**src/rtl/uart_word_pkg.sv**
```systemverilog
// Shared types and constants for the UART word transmitter.
// Hex/ASCII framing is selected with `UART_WORD_HEX_ASCII_EN; these constants serve both modes.
package uart_word_pkg;

   typedef enum logic [2:0] {
      ST_IDLE,
      ST_START,
      ST_DATA,
      ST_STOP,
      ST_NEXT
   } uart_state_e;

   localparam logic [7:0] ASCII_CR = 8'h0D;
   localparam logic [7:0] ASCII_LF = 8'h0A;

   localparam logic [2:0] RAW_LAST_IDX = 3'd1;
   localparam logic [2:0] HEX_LAST_IDX = 3'd5;

   // 0-9 map onto '0'..'9', 10-15 onto 'A'..'F' (0x37 + 10 = 0x41)
   function automatic logic [7:0] nibble_to_ascii(input logic [3:0] nib);
      logic [7:0] code;
      if (nib < 4'd10) begin
         code = 8'h30 + {4'h0, nib};
      end else begin
         code = 8'h37 + {4'h0, nib};
      end
      return code;
   endfunction

endpackage

```
**src/rtl/uart_word_tx_byte.sv**
```systemverilog
// 8N1 byte serializer: START/DATA/STOP with bit and clock counters.
// Takes a byte on load while idle and pulses done during the final stop-bit cycle.
module uart_tx_byte
   import uart_word_pkg::*;
#(
   parameter int unsigned CLKS_PER_BIT = 434
) (
   input  logic       clk,
   input  logic       reset,
   input  logic       byte_load,
   input  logic [7:0] byte_in,
   output logic       byte_done,
   output logic       tx
);

   localparam int unsigned CW = (CLKS_PER_BIT > 1) ? $clog2(CLKS_PER_BIT) : 1;
   localparam logic [CW-1:0] CNT_LAST = CW'(CLKS_PER_BIT - 1);

   uart_state_e   state_q, state_d;
   logic [CW-1:0] clk_cnt_q, clk_cnt_d;
   logic [2:0]    bit_idx_q, bit_idx_d;
   logic [7:0]    shift_q, shift_d;
   logic          tx_q, tx_d;

   always_ff @(posedge clk or negedge reset) begin
      if (!reset) begin
         state_q   <= ST_IDLE;
         clk_cnt_q <= '0;
         bit_idx_q <= '0;
         shift_q   <= '0;
         tx_q      <= 1'b1;
      end else begin
         state_q   <= state_d;
         clk_cnt_q <= clk_cnt_d;
         bit_idx_q <= bit_idx_d;
         shift_q   <= shift_d;
         tx_q      <= tx_d;
      end
   end

   // tx is registered from the next-state decision so the pin never glitches
   always_comb begin
      state_d   = state_q;
      clk_cnt_d = clk_cnt_q;
      bit_idx_d = bit_idx_q;
      shift_d   = shift_q;
      tx_d      = tx_q;
      byte_done = 1'b0;

      case (state_q)
         ST_IDLE: begin
            tx_d = 1'b1;
            if (byte_load) begin
               shift_d   = byte_in;
               clk_cnt_d = '0;
               state_d   = ST_START;
               tx_d      = 1'b0;
            end
         end

         ST_START: begin
            if (clk_cnt_q == CNT_LAST) begin
               clk_cnt_d = '0;
               bit_idx_d = '0;
               state_d   = ST_DATA;
               tx_d      = shift_q[0];
            end else begin
               clk_cnt_d = clk_cnt_q + CW'(1);
            end
         end

         ST_DATA: begin
            if (clk_cnt_q == CNT_LAST) begin
               clk_cnt_d = '0;
               if (bit_idx_q == 3'd7) begin
                  state_d = ST_STOP;
                  tx_d    = 1'b1;
               end else begin
                  bit_idx_d = bit_idx_q + 3'd1;
                  shift_d   = {1'b0, shift_q[7:1]};
                  tx_d      = shift_q[1];
               end
            end else begin
               clk_cnt_d = clk_cnt_q + CW'(1);
            end
         end

         ST_STOP: begin
            tx_d = 1'b1;
            if (clk_cnt_q == CNT_LAST) begin
               clk_cnt_d = '0;
               state_d   = ST_IDLE;
               byte_done = 1'b1;
            end else begin
               clk_cnt_d = clk_cnt_q + CW'(1);
            end
         end

         default: begin
            state_d   = ST_IDLE;
            clk_cnt_d = '0;
            tx_d      = 1'b1;
         end
      endcase
   end

   assign tx = tx_q;

endmodule

```
**src/rtl/uart_word_tx.sv**
```systemverilog
// Word-level sequencer: accepts a 16-bit word, splits it into bytes for uart_tx_byte.
// Define UART_WORD_HEX_ASCII_EN to send 4 ASCII hex digits plus CR/LF instead of 2 raw bytes.
module uart_word_tx
   import uart_word_pkg::*;
#(
   parameter int unsigned CLKS_PER_BIT = 434
) (
   input  logic        clk,
   input  logic        reset,
   input  logic [15:0] word_in,
   input  logic        word_valid,
   output logic        word_ready,
   output logic        busy,
   output logic        uart_tx
);

`ifdef UART_WORD_HEX_ASCII_EN
   localparam logic [2:0] LAST_IDX = HEX_LAST_IDX;

   function automatic logic [7:0] select_byte(input logic [15:0] w, input logic [2:0] idx);
      logic [7:0] b;
      case (idx)
         3'd0:    b = nibble_to_ascii(w[15:12]);
         3'd1:    b = nibble_to_ascii(w[11:8]);
         3'd2:    b = nibble_to_ascii(w[7:4]);
         3'd3:    b = nibble_to_ascii(w[3:0]);
         3'd4:    b = ASCII_CR;
         default: b = ASCII_LF;
      endcase
      return b;
   endfunction
`else
   localparam logic [2:0] LAST_IDX = RAW_LAST_IDX;

   function automatic logic [7:0] select_byte(input logic [15:0] w, input logic [2:0] idx);
      logic [7:0] b;
      if (idx == 3'd0) begin
         b = w[15:8];
      end else begin
         b = w[7:0];
      end
      return b;
   endfunction
`endif

   uart_state_e state_q, state_d;
   logic [15:0] word_q, word_d;
   logic [2:0]  byte_idx_q, byte_idx_d;
   logic        byte_load;
   logic [7:0]  load_byte;
   logic        byte_done;

   always_ff @(posedge clk or negedge reset) begin
      if (!reset) begin
         state_q    <= ST_IDLE;
         word_q     <= '0;
         byte_idx_q <= '0;
      end else begin
         state_q    <= state_d;
         word_q     <= word_d;
         byte_idx_q <= byte_idx_d;
      end
   end

   // ST_DATA here means "a byte is in flight in the serializer";
   // byte 0 comes straight from word_in so its start bit begins right after acceptance
   always_comb begin
      state_d    = state_q;
      word_d     = word_q;
      byte_idx_d = byte_idx_q;
      byte_load  = 1'b0;
      load_byte  = 8'h00;

      case (state_q)
         ST_IDLE: begin
            if (word_valid) begin
               word_d     = word_in;
               byte_idx_d = 3'd0;
               byte_load  = 1'b1;
               load_byte  = select_byte(word_in, 3'd0);
               state_d    = ST_DATA;
            end
         end

         ST_DATA: begin
            if (byte_done) begin
               state_d = ST_NEXT;
            end
         end

         ST_NEXT: begin
            if (byte_idx_q == LAST_IDX) begin
               state_d = ST_IDLE;
            end else begin
               byte_idx_d = byte_idx_q + 3'd1;
               byte_load  = 1'b1;
               load_byte  = select_byte(word_q, byte_idx_q + 3'd1);
               state_d    = ST_DATA;
            end
         end

         default: begin
            state_d = ST_IDLE;
         end
      endcase
   end

   uart_tx_byte #(
      .CLKS_PER_BIT(CLKS_PER_BIT)
   ) u_tx_byte (
      .clk      (clk),
      .reset    (reset),
      .byte_load(byte_load),
      .byte_in  (load_byte),
      .byte_done(byte_done),
      .tx       (uart_tx)
   );

   assign word_ready = (state_q == ST_IDLE);
   assign busy       = (state_q != ST_IDLE);

endmodule
```
**config.mk**
```make
export PLATFORM = ihp-sg13g2
export DESIGN_NAME = uart_word_tx
export DESIGN_NICKNAME = d
export VERILOG_FILES = /design/src/rtl/uart_word_pkg.sv /design/src/rtl/uart_word_tx_byte.sv /design/src/rtl/uart_word_tx.sv
export SDC_FILE = /design/constraint.sdc
export NUM_CORES = 1
export LEC_CHECK = 0
export ABC_CLOCK_PERIOD_IN_PS = 1880
export BUFFER_PORTS_ARGS = -buffer_cell sg13g2_buf_2
export CAP_MARGIN = 10
export CELL_PAD_IN_SITES_DETAIL_PLACEMENT = 0
export CELL_PAD_IN_SITES_GLOBAL_PLACEMENT = 1
export CORE_MARGIN = 20
export CORE_UTILIZATION = 50
export CTS_CLUSTER_SIZE = 4
export DETAILED_ROUTE_END_ITERATION = 10
export GPL_TIMING_DRIVEN = 0
export PLACE_DENSITY_LB_ADDON = 0.1
export SLEW_MARGIN = 10
export SYNTH_ARGS = -nofsm -noshare
export SYNTH_HDL_FRONTEND = slang
export SYNTH_SLANG_ARGS = --single-unit
```
**constraint.sdc**
```tcl
create_clock -name clk -period 1.88 [get_ports clk]
set_clock_uncertainty 0.05 [all_clocks]
set_input_delay 0.376 -clock clk [delete_from_list [all_inputs] [get_ports clk]]
set_output_delay 0.376 -clock clk [all_outputs]
set_load 0.01 [all_outputs]
```
**ihp-sg13g2_excerpts/config.mk**
```make
# Some lines of ihp-sg13g2/config.mk
# A value set with ?= is a default, which the design's own settings replace.
export DONT_USE_CELLS += \
sg13g2_lgcp_1 \
sg13g2_sighold \
sg13g2_slgcp_1 \
sg13g2_dfrbp_2
export IO_PLACER_V ?= Metal2
export IO_PLACER_H ?= Metal3
export CORE_MARGIN ?= 17.5
export PLACE_DENSITY ?= 0.65
export MIN_ROUTING_LAYER    ?= Metal2
export MAX_ROUTING_LAYER    ?= Metal5
```
**ihp-sg13g2_excerpts/tech.lef**
```lef
# Some lines of ihp-sg13g2/lef/sg13g2_tech.lef
LAYER Metal1
  TYPE ROUTING ;
  DIRECTION HORIZONTAL ;
  PITCH 0.42 ;
  WIDTH 0.16 ;
END Metal1
LAYER Metal2
  TYPE ROUTING ;
  DIRECTION VERTICAL ;
  PITCH 0.48 ;
  WIDTH 0.20 ;
END Metal2
LAYER Metal3
  TYPE ROUTING ;
  DIRECTION HORIZONTAL ;
  PITCH 0.42 ;
  WIDTH 0.20 ;
END Metal3
LAYER Metal4
  TYPE ROUTING ;
  DIRECTION VERTICAL ;
  PITCH 0.48 ;
  WIDTH 0.20 ;
END Metal4
LAYER Metal5
  TYPE ROUTING ;
  DIRECTION HORIZONTAL ;
  PITCH 0.42 ;
  WIDTH 0.20 ;
END Metal5
# Some lines of ihp-sg13g2/lef/sg13g2_stdcell.lef
SITE CoreSite
  CLASS CORE ;
  SIZE 0.48 BY 3.78 ;
END CoreSite
```
**ihp-sg13g2_excerpts/setRC.tcl**
```tcl
# Some lines of ihp-sg13g2/setRC.tcl
# Resistance in kohm and capacitance in pF, per um of wire. Final timing uses extracted values instead.
set_layer_rc -layer Metal2 -resistance 2.53519E-03 -capacitance 1.69121E-04
set_layer_rc -layer Metal3 -resistance 1.54329E-03 -capacitance 1.82832E-04
set_layer_rc -layer Metal4 -resistance 6.31424E-04 -capacitance 1.66454E-04
set_layer_rc -layer Metal5 -resistance 6.84051E-04 -capacitance 8.57431E-05
set_wire_rc -signal -resistance 2.07259E-03 -capacitance 1.73072E-04
set_wire_rc -clock -resistance 2.48603E-03 -capacitance 1.44812E-04
```
**ihp-sg13g2_excerpts/cells.lib**
```liberty
/* Parts of the Liberty data used for synthesis and timing (excerpt, values as in the source).
   Cells: for some kinds of gate, the type with the most instances after synthesis (run 1). Some
   cells of the worst setup path after synthesis (run 1) are included. Some of that path's arcs have
   their delay table, in full. Where several tables fit an arc's edges, the slowest sets its delay;
   tables that set no delay on this path are left out. Everything else is left out. */
/* ihp-sg13g2/lib/sg13g2_stdcell_typ_1p20V_25C.lib */
library (sg13g2_stdcell_typ_1p20V_25C) {
  delay_model : table_lookup;
  capacitive_load_unit (1,pf);
  leakage_power_unit : "1pW";
  time_unit : "1ns";
  voltage_unit : "1V";
  nom_temperature : 25;
  nom_voltage : 1.2;
  operating_conditions (sg13g2_stdcell_typ_1p20V_25C) {
    process : 1;
    temperature : 25;
    voltage : 1.2;
  }
  lu_table_template (TIMING_DELAY_7x7ds1) {
    variable_1 : input_net_transition;
    variable_2 : total_output_net_capacitance;
  }
  cell (sg13g2_a22oi_1) {
    area : 10.8486;
    pin (Y) {
      direction : "output";
      function : "!((A1*A2)+(B1*B2))";
      timing () {
        related_pin : "A1";
        timing_sense : negative_unate;
        timing_type : combinational;
        when : "(A2 * B1)";
        cell_fall (TIMING_DELAY_7x7ds1) {
          index_1 ("0.0186, 0.0966, 0.174, 0.3294, 0.6408, 1.263, 2.5074");
          index_2 ("0.001, 0.0234, 0.039, 0.0648, 0.108, 0.18, 0.3");
          values ( \
            "0.0444888, 0.13967, 0.203851, 0.309468, 0.486088, 0.779738, 1.26916", \
            "0.0760862, 0.181709, 0.246306, 0.351995, 0.528418, 0.822452, 1.31172", \
            "0.0964667, 0.219119, 0.286968, 0.394017, 0.570446, 0.864198, 1.35382", \
            "0.125164, 0.278817, 0.357611, 0.473245, 0.653671, 0.947439, 1.43627", \
            "0.165257, 0.368365, 0.467166, 0.605635, 0.80794, 1.11461, 1.60538", \
            "0.218782, 0.495993, 0.626001, 0.805434, 1.05386, 1.40935, 1.93562", \
            "0.289321, 0.667657, 0.847273, 1.08691, 1.41549, 1.86299, 2.49097" \
          );
        }
      }
    }
    pin (A1) {
      direction : "input";
      capacitance : 0.00310361;
    }
    pin (A2) {
      direction : "input";
      capacitance : 0.00309569;
    }
    pin (B1) {
      direction : "input";
      capacitance : 0.00303787;
    }
    pin (B2) {
      direction : "input";
      capacitance : 0.00301539;
    }
  }
  cell (sg13g2_buf_2) {
    area : 9.072;
    pin (X) {
      direction : "output";
      function : "A";
      timing () {
        related_pin : "A";
        timing_sense : positive_unate;
        timing_type : combinational;
        cell_rise (TIMING_DELAY_7x7ds1) {
          index_1 ("0.0186, 0.0966, 0.174, 0.3294, 0.6408, 1.263, 2.5074");
          index_2 ("0.001, 0.0468, 0.078, 0.1296, 0.216, 0.36, 0.6");
          values ( \
            "0.0560683, 0.126202, 0.169967, 0.241918, 0.362315, 0.562233, 0.895548", \
            "0.0935084, 0.164723, 0.20844, 0.280341, 0.400506, 0.601202, 0.934418", \
            "0.117733, 0.190429, 0.234213, 0.306203, 0.42641, 0.626761, 0.960431", \
            "0.152792, 0.229717, 0.272788, 0.344359, 0.46425, 0.664215, 0.997503", \
            "0.200937, 0.287749, 0.330368, 0.401223, 0.520785, 0.719891, 1.05289", \
            "0.26609, 0.368462, 0.411913, 0.48229, 0.601108, 0.800279, 1.13212", \
            "0.354724, 0.48041, 0.528316, 0.600564, 0.719995, 0.917843, 1.24889" \
          );
        }
      }
    }
    pin (A) {
      direction : "input";
      capacitance : 0.00261926;
    }
  }
  cell (sg13g2_dfrbpq_1) {
    area : 48.9888;
    cell_leakage_power : 510.516;
    pin (Q) {
      direction : "output";
      function : "IQ";
    }
    pin (CLK) {
      direction : "input";
      capacitance : 0.00276968;
    }
    pin (D) {
      direction : "input";
      capacitance : 0.00141962;
    }
    pin (RESET_B) {
      direction : "input";
      capacitance : 0.00508666;
    }
    ff (IQ,IQN) {
      clear : "RESET_B'";
      clocked_on : "CLK";
      next_state : "D";
    }
  }
  cell (sg13g2_mux2_1) {
    area : 18.144;
    cell_leakage_power : 246.339;
    pin (X) {
      direction : "output";
      function : "(!S*A0)+(S*A1)";
    }
    pin (A0) {
      direction : "input";
      capacitance : 0.00278055;
    }
    pin (A1) {
      direction : "input";
      capacitance : 0.00288461;
    }
    pin (S) {
      direction : "input";
      capacitance : 0.00505031;
    }
  }
  cell (sg13g2_o21ai_1) {
    area : 9.072;
    cell_leakage_power : 126.64;
    pin (Y) {
      direction : "output";
      function : "!((A1+A2)*B1)";
    }
    pin (A1) {
      direction : "input";
      capacitance : 0.00337155;
    }
    pin (A2) {
      direction : "input";
      capacitance : 0.0033406;
    }
    pin (B1) {
      direction : "input";
      capacitance : 0.00320963;
    }
  }
}
```
The excerpt's cells in the synthesized netlist (run 1)
{ "synth_cells_by_type": {"columns": ["lib_cell", "count", "area_um2"], "rows": [
  ["dfrbpq_1", 44, 2155.5],
  ["mux2_1", 25, 453.6],
  ["o21ai_1", 15, 136.1],
  ["a22oi_1", 5, 54.2],
  ["buf_2", 5, 45.4],
  ["other types (23)", 131, 1290.0],
  ["total", 225, 4134.8]
]} }

Worst setup path after synthesis (run 1), arc by arc
Ideal clock, no wire load.
{ "synth_launch": {"kind": "in2reg", "port_arrival_ns": 0.3760} }
{ "synth_path_arcs": {"columns": ["lib_cell", "arc", "edge_in_out", "in_slew_ns", "output_load_pF", "arc_delay_ns"], "rows": [
  ["inv_1", "A to Y", "rise to fall", 0.0000, 0.0057, 0.0249],
  ["a221oi_1", "A2 to Y", "fall to rise", 0.0205, 0.0027, 0.1342],
  ["buf_2", "A to X", "rise to rise", 0.1037, 0.0213, 0.1274],
  ["a22oi_1", "A1 to Y", "rise to fall", 0.0570, 0.0026, 0.0671],
  ["buf_2", "A to X", "fall to fall", 0.0544, 0.0239, 0.1088],
  ["a21o_1", "B1 to X", "fall to fall", 0.0497, 0.0036, 0.1104],
  ["buf_4", "A to X", "fall to fall", 0.0295, 0.0221, 0.0823],
  ["a21o_1", "A2 to X", "fall to fall", 0.0321, 0.0014, 0.1072]
]} }
{ "synth_capture": {"arrival_time_ns": 1.1382, "required_ns": 1.7111, "setup_slack_ns": 0.5728} }

==> qor.txt, run 1 <==
Setup Viol. Count Final: 0
total track usage: 5.91%
Peak supply drop: 3.85 mV
maximum clock path buffer count: 2
Fmax: 598 MHz
# nets final: 291
setup ws final: 0.207 ns
Syn Nets: 244
Req. time, crit path: 1.95 ns
placed cells: 261
worst setup path startpoint: state_q[1]
initial antenna violation count: 0
Skew-Pair Late Insertion Delay: 0.23 ns
Metal4 wire len: 45 µm
Root Buffer: buf_4
Post-CTS Resized: 0
Setup CP Type: flop to flop
pins over their fanout limit: 0
P_leak: 225 nW
number of global-route vias before repair: 1888
GPL Wtd Cong: 0.484
global route overflow: 0
DRT Wirelength: 6.89 mm
Clk pin slew, worst setup/hold paths: 0.05 ns
Max Transition Viols Final: 0
hold_buf cts: 0
Starting Density: 52.4%
fin crit share: 89.0%
outcome: finished, final reports clean
maxcap violations: 0
largest net degree at the start of global routing: 9
Routed Antenna Nets: 0
actual slew at the worst max-slew pin: 0.294 ns
Relative slew margins: 88.3%
Die Ht: 131 µm
Ports: 22
die area: 17100 µm²
Power Dens Cells: 363 nW/µm²
WL Metal3: 3.38 mm
Post-Syn Area: 4140 µm²
Vias/cell: 6.34
H-tree lvl count: 3
Tap Count: 0
num rows: 23
part of the Yosys area used for sequential elements: 52.1%
initial DRC count: 57
CTS tree: done
Crit Path Max Fanout: 8
RSZ-0062 raised after global routing: no
DR vias: 1736
CP Launch Type: flop
share of layout cells above drive strength 1: 14.6%
WL Metal2: 3.47 mm
CP arrival: 1.74 ns
Mean Syn Cell Area: 18.4 µm²
ANT cells: 0
Hold Path Depth: 2
first-pass GRT wire length: 11.4 mm
First-pass DRT Iterations: 4
Cell Count, Final, Fillers Out: 274
port buffer count: 21
Place WS: 0.236 ns
Worst R2R Start: state_q[1]
area grow syn2layout: 10.9%
Core ar.: 7890 µm²
Wirelength per Cell: 25.2 µm
Reg2Reg Depth: 7
CP endpoint kind: flop
R2R setup slack: 0.21 ns
DP HPWL: 5.29 mm
min cycle time layout: 1.67 ns
total clock sinks: 44
synthesized netlist cell count: 225
hold path start: u_tx_byte.bit_idx_q[1]
CTS buffer count: 9
reg-to-reg endpoint: word_q[9]
Die X: 131 µm
Yosys cell types: 28
Most used DFF post-synth: dfrbpq_1
drt drc: 0
hold crit path type: flop to flop
hold endpoint: u_tx_byte.bit_idx_q[1]
Final Hold Fails: 0
setup bufs post-CTS: 0
Seq cells post-synth: 44
yosys warns: 1
Final Util: 58.2%
setup_tns: 0 ns
==> power breakdown <==
group,internal (mW),switching (mW)
Clock,0.182,0.212
Sequential,1.24,0
Combinational,0.0116,0.0178
Total,1.43,0.230
==> per-stage QoR <==
| step | cell area, µm² | total power, mW | hold WS (ns) |
|---|---|---|---|
| 4_1_cts | 4590 | 1.68 | 0.255 |
| 3_3_place_gp | 4330 | 1.28 | 0.238 |
| 2_1_floorplan | 4140 | 1.26 | 0.225 |
| 3_5_place_dp | 4430 | 1.29 | 0.243 |
| 5_1_grt | 4590 | 1.71 | 0.251 |
| 6_report | 4590 | 1.66 | 0.252 |
==> layout make-up <==
class	instances	area [µm²]
Timing Repair Buffer	36	299
Clock buffer	9	131
Buffer	11	120
Inverter	14	78.0
Multi-Input combinational cell	156	1780
Fill cell	435	3300
Sequential cell	44	2160
Clock inverter	4	21.8
==> synthesized netlist by cell type (3+ instances only) <==
cell,number,area (µm²)
nor3_1,13,118
or2_1,3,27.2
nand2b_1,7,63.5
nand2_1,15,109
a21o_1,14,178
a21oi_1,13,118
nand3b_1,3,38.1
and2_1,5,45.4
inv_1,13,70.8
a221oi_1,11,160
nor2b_1,7,63.5
a22oi_1,5,54.2
buf_1,3,21.8
nor2_1,8,58.1
buf_2,5,45.4
o21ai_1,15,136
mux2_1,25,454
dfrbpq_1,44,2160
==> cells in the final DEF, fill, tap and decap left out, drive strengths merged <==
| cell type | count |
|---|---|
| buf | 56 |
| dfrbpq | 44 |
| mux2 | 25 |
| inv | 18 |
| o21ai | 15 |
| nand2 | 15 |
| a21o | 14 |
| nor3 | 13 |
| a21oi | 13 |
| a221oi | 11 |
| nor2 | 8 |
| nor2b | 7 |
| nand2b | 7 |
| a22oi | 5 |
| and2 | 5 |
| nand3b | 3 |
| or2 | 3 |
| and4 | 2 |
| nand3 | 2 |
| xnor2 | 2 |
| xor2 | 2 |
| nand4 | 2 |
| nor4 | 2 |
==> metal layers <==
| layer | vias to the layer above | share of wire (%) | global-route usage, % |
|---|---|---|---|
| Metal5 | - | 0 | 0 |
| Metal4 | 0 | 0.65 | 0 |
| Metal3 | 8 | 49 | 9.98 |
| Metal2 | 792 | 50 | 14.1 |
| Metal1 | 936 | - | - |
==> flip-flops by register name, summed over array words and instances, names as in the netlist <==
signal               cells
word_q                  16
state_q                  2
byte_idx_q               3
u_tx_byte.clk_cnt_q      9
u_tx_byte.tx             1
u_tx_byte.shift_q        8
u_tx_byte.bit_idx_q      3
u_tx_byte.state_q        2
==> worst max-delay path, cell delays in order, from the launching register on <==
cell and delay (ns):
dfrbpq_1 0.24, nor2_1 0.17, and2_1 0.17, buf_2 0.11, buf_1 0.19, buf_2 0.17, buf_1 0.24, mux2_1 0.22
==> how the worst max path moves through the flow <==
| stage | endpoint | slack, ns | cells after the start |
|---|---|---|---|
| 2_1_floorplan | u_tx_byte.shift_q[0] | 0.57 | 8 |
| 3_3_place_gp | u_tx_byte.shift_q[0] | 0.37 | 9 |
| 3_5_place_dp | word_q[12] | 0.24 | 7 |
| 4_1_cts | word_q[10] | 0.24 | 7 |
| 5_1_grt | word_q[10] | 0.10 | 7 |
| 6_report | word_q[9] | 0.21 | 7 |
==> logic make-up after synthesis <==
| family | count (synthesis) | synth area share (%) |
|---|---|---|
| mux | 25 | 11.0 |
| compound gates | 58 | 15.6 |
| flops | 44 | 52.1 |
| simple gates | 69 | 15.1 |
| xor+xnor | 4 | 1.40 |
| buf+inv | 25 | 4.78 |
No activity file was read; power rests on OpenSTA's default activity.
==> run 2, diff against run 1 <==
- GPL_TIMING_DRIVEN: 0 -> unset
==> qor.txt, run 2 (synthesis gave the netlist of run 1 again) <==
outcome: finished, final reports clean
Relative slew margins: 86.7%
drt drc: 0
Starting Density: 52.4%
setup ws final: 0.439 ns
First-pass DRT Iterations: 4
CP most frequent cell: a21o_1
die area: 17100 µm²
DRT Wirelength: 6.89 mm
fin crit share: 76.6%
worst setup path startpoint: u_tx_byte.state_q[1]
pins over their fanout limit: 0
initial DRC count: 96
min cycle time layout: 1.44 ns
Tap Count: 0
Bufs and invs on worst path: 0
max reg flops: 16
reg-to-reg endpoint: u_tx_byte.shift_q[1]
Root Buffer: buf_4
global route overflow: 0
total clock sinks: 44
maximum clock path buffer count: 2
Routed Antenna Nets: 0
actual slew at the worst max-slew pin: 0.333 ns
delay-heaviest family, CP: compound AO/OA/AOI/OAI gates
GPL Wtd Cong: 0.485
maxcap violations: 0
DP HPWL: 5.35 mm
share of layout cells above drive strength 1: 11.9%
DR vias: 1801
Final Util: 57.2%
CTS buffer count: 9
number of global-route vias before repair: 1860
Req. time, crit path: 1.94 ns
Wirelength per Cell: 25.6 µm
CP Launch Type: flop
Largest Register: word_q
crit path capture: u_tx_byte.shift_q[1]
Crit Path Max Fanout: 8
area grow syn2layout: 9.08%
CTS tree: done
setup_tns: 0 ns
Die X: 131 µm
initial antenna violation count: 0
Skew-Pair Late Insertion Delay: 0.22 ns
largest net degree at the start of global routing: 9
H-tree lvl count: 3
CP endpoint kind: flop
ANT cells: 0
num rows: 23
setup bufs post-CTS: 0
RSZ-0062 raised after global routing: no
total track usage: 5.69%
Clk pin slew, worst setup/hold paths: 0.05 ns
Power Total: 1.66 mW
Ports: 22
Power Dens Cells: 369 nW/µm²
Setup Viol. Count Final: 0
Worst path max stage delay: 0.33 ns
Vias/cell: 6.70
cell-by-cell trace of the critical path: nor2_1 > a22oi_1 > a21o_1 > a21o_1
first-pass GRT wire length: 11.3 mm
CP arrival: 1.50 ns
Post-CTS Resized: 0
port buffer count: 21
Die Ht: 131 µm
Place WS: 0.348 ns
most frequent cells in the layout: 44 x dfrbpq_1, 25 x mux2_1, 21 x buf_2, 21 x buf_1, 17 x inv_1
placed cell area: 4360 µm²
Worst R2R Start: u_tx_byte.state_q[1]
Worst path slowest cell: a22oi_1
filler cell count: 426
P_leak: 232 nW
Max Transition Viols Final: 0
Setup CP Type: flop to flop
post-route cell area: 4510 µm²
Reg2Reg Depth: 4
hold_buf cts: 0
Core ar.: 7890 µm²
commonest non-fill, non-tap cell in the layout: dfrbpq_1
R2R setup slack: 0.44 ns
# nets final: 286
biggest regs: word_q: 16 flops, u_tx_byte.clk_cnt_q: 9 flops, u_tx_byte.shift_q: 8 flops
critical path depth: 4
Peak supply drop: 1.70 mV
Fmax: 694 MHz
Final Hold Fails: 0
hold crit path type: primary input to async pin
-- run 2: cell types whose count changed in the layout (fill, tap and decap cells not counted), sizes merged --
cell	change
buf	-5
-- run 2: where the power goes --
part	switching, mW	internal, mW	total, mW
sequential	0	1.24	1.24
combinational	0.0178	0.0122	0.0300
clock	0.211	0.182	0.394
total	0.229	1.43	1.66
-- run 2: per-layer routing --
metal   part of all wire [%]  vias to the layer above  routed length (µm)  track usage (%)
Metal1                     -                      930                   -                -
Metal4                   1.9                        0                 131                0
Metal5                     0                        -                   0                0
Metal3                    46                       34                3180             9.43
Metal2                    52                      837                3580             13.9
-- run 2: worst min-delay path by stage --
stage,cells past startpoint,slack [ns],to
after global placement,2,0.24,u_tx_byte.bit_idx_q[1]
after detailed placement,1,0.26,u_tx_byte.shift_q[6]
final,1,0.27,u_tx_byte.bit_idx_q[2]
after global routing,1,0.25,u_tx_byte.bit_idx_q[2]
after floorplan,2,0.22,u_tx_byte.bit_idx_q[1]
after CTS,1,0.27,u_tx_byte.bit_idx_q[2]
-- run 2: through the flow --
| stage | hold slack [ns] | std cells |
|---|---|---|
| floorplan | 0.225 | 225 |
| detailed placement | 0.256 | 256 |
| CTS | 0.267 | 269 |
| finish | 0.268 | 269 |
| global route | 0.252 | 269 |
| global placement | 0.236 | 256 |
-- run 2: layout make-up --
class                   count  area (µm²)  area share (%)
flip-flops and latches     44        2160            47.8
multi-input cells         156        1780            39.5
repair buffers             42         343            7.60
clock buffers               9         131            2.90
inverters                  14        78.0            1.73
clock inverters             4        21.8           0.483
==> run 3, diff against run 2 <==
- ABC_CLOCK_PERIOD_IN_PS: 1880 -> 1250
- CORE_UTILIZATION: 50 -> 43
- clock period: 1.88 -> 1.25 ns (I/O delays scaled with it)
==> qor.txt, run 3 (synthesis gave the netlist of run 1 again) <==
outcome: finished, final reports clean
ANT cells: 0
Fmax: 863 MHz
Ports: 22
P_leak: 298 nW
biggest regs: word_q: 16 flops, u_tx_byte.clk_cnt_q: 9 flops, u_tx_byte.shift_q: 8 flops
largest net degree at the start of global routing: 9
port buffer count: 21
Setup Viol. Count Final: 0
maxcap violations: 0
Relative slew margins: 90.8%
hold_buf cts: 0
Starting Density: 44.9%
Die Ht: 138 µm
initial antenna violation count: 0
DRT Wirelength: 6.96 mm
first-pass GRT wire length: 11.4 mm
commonest non-fill, non-tap cell in the layout: dfrbpq_1
cell-by-cell trace of the critical path: nand3_1 > buf_4 > mux2_1 > a221oi_1 > nor3_1 > a21o_1
CP endpoint kind: flop
share of layout cells above drive strength 1: 15.7%
Core ar.: 9210 µm²
Tap Count: 0
First-pass DRT Iterations: 4
Vias/cell: 6.23
Skew-Pair Late Insertion Delay: 0.23 ns
GPL Wtd Cong: 0.539
Hold Worst Slack: 0.158 ns
max reg flops: 16
total track usage: 5.25%
CP Launch Type: flop
Largest Register: word_q
Wirelength per Cell: 24.3 µm
DR vias: 1788
die area: 19100 µm²
CP arrival: 1.23 ns
Bufs and invs on worst path: 1
Die X: 138 µm
CTS tree: done
actual slew at the worst max-slew pin: 0.231 ns
Peak supply drop: 3.59 mV
RSZ-0062 raised after global routing: no
Worst path slowest cell: dfrbpq_1
initial DRC count: 84
Power Dens Cells: 534 nW/µm²
CTS buffer count: 9
maximum clock path buffer count: 2
Crit Path Max Fanout: 8
H-tree lvl count: 3
area grow syn2layout: 13.8%
total clock sinks: 44
most frequent cells in the layout: 43 x dfrbpq_1, 29 x buf_1, 27 x buf_2
Setup CP Type: flop to flop
Clk pin slew, worst setup/hold paths: 0.05 ns
Max Transition Viols Final: 0
setup ws final: 0.0916 ns
Worst path max stage delay: 0.23 ns
fin crit share: 92.7%
# nets final: 304
Root Buffer: buf_4
drt drc: 0
hold crit path type: primary input to flop
pins over their fanout limit: 0
number of global-route vias before repair: 1968
global route overflow: 0
DP HPWL: 5.35 mm
Final Hold Fails: 0
min cycle time layout: 1.16 ns
Place WS: -0.00402 ns
Req. time, crit path: 1.32 ns
Routed Antenna Nets: 0
filler cell count: 551
num rows: 25
delay-heaviest family, CP: compound AO/OA/AOI/OAI gates
-- run 3: cell types whose count changed in the layout (fill, tap and decap cells not counted), sizes merged --
| cell | previous run | this run |
|---|---|---|
| buf | 51 | 69 |
-- run 3: timing repair --
action | in CTS | in global routing
setup buffers | 0 | 1
gates resized for setup | 0 | 7
endpoints found under the setup margin | 0 | 16
-- run 3: worst paths after layout --
| check | from | to | slack (ns) | depth (start not counted) |
|---|---|---|---|---|
| min | word_in[2] | word_q[2] | 0.16 | 2 |
| min in group asynchronous | reset | byte_idx_q[0] | 0.22 | 1 |
| max | byte_idx_q[2] | u_tx_byte.shift_q[0] | 0.09 | 6 |
| min reg2reg | u_tx_byte.bit_idx_q[1] | u_tx_byte.bit_idx_q[1] | 0.25 | 2 |
| max reg2reg | byte_idx_q[2] | u_tx_byte.shift_q[0] | 0.09 | 6 |
| max in group asynchronous | reset | word_q[15] | 0.60 | 3 |
-- run 3: area by class of cell --
cell class                 instances  area [µm²]  area share (%)
sequential                        44        2160            45.8
timing repair buffer              60         532            11.3
multi-input combinational        156        1790            38.0
clock inverter                     4        21.8           0.463
inverter                          14        78.0            1.66
clock buffer                       9         131            2.78
-- run 3: where the power goes --
part | internal (mW) | switching (mW)
Clock | 0.274 | 0.326
Combinational | 0.0202 | 0.0268
Sequential | 1.86 | 0
-- run 3: metrics by stage --
stage	power [mW]	TNS, ns	cell area (µm²)	std cells	utilization [%]
after floorplan	1.89	0	4140	225	-
after global placement	1.94	0	4530	273	49.2
after detailed placement	1.94	-0.00809	4530	273	49.2
after CTS	2.54	0	4680	286	50.8
after global routing	2.58	0	4710	287	51.1
final	2.51	0	4710	287	51.1
-- run 3: per-layer routing --
| layer | vias to the layer above | part of all wire, % | wire length [µm] | track usage [%] |
|---|---|---|---|---|
| Metal5 | - | 0 | 0 | 0 |
| Metal4 | 0 | 0.96 | 67 | 0 |
| Metal3 | 14 | 50 | 3480 | 9.47 |
| Metal2 | 807 | 49 | 3420 | 11.7 |
| Metal1 | 967 | - | - | - |
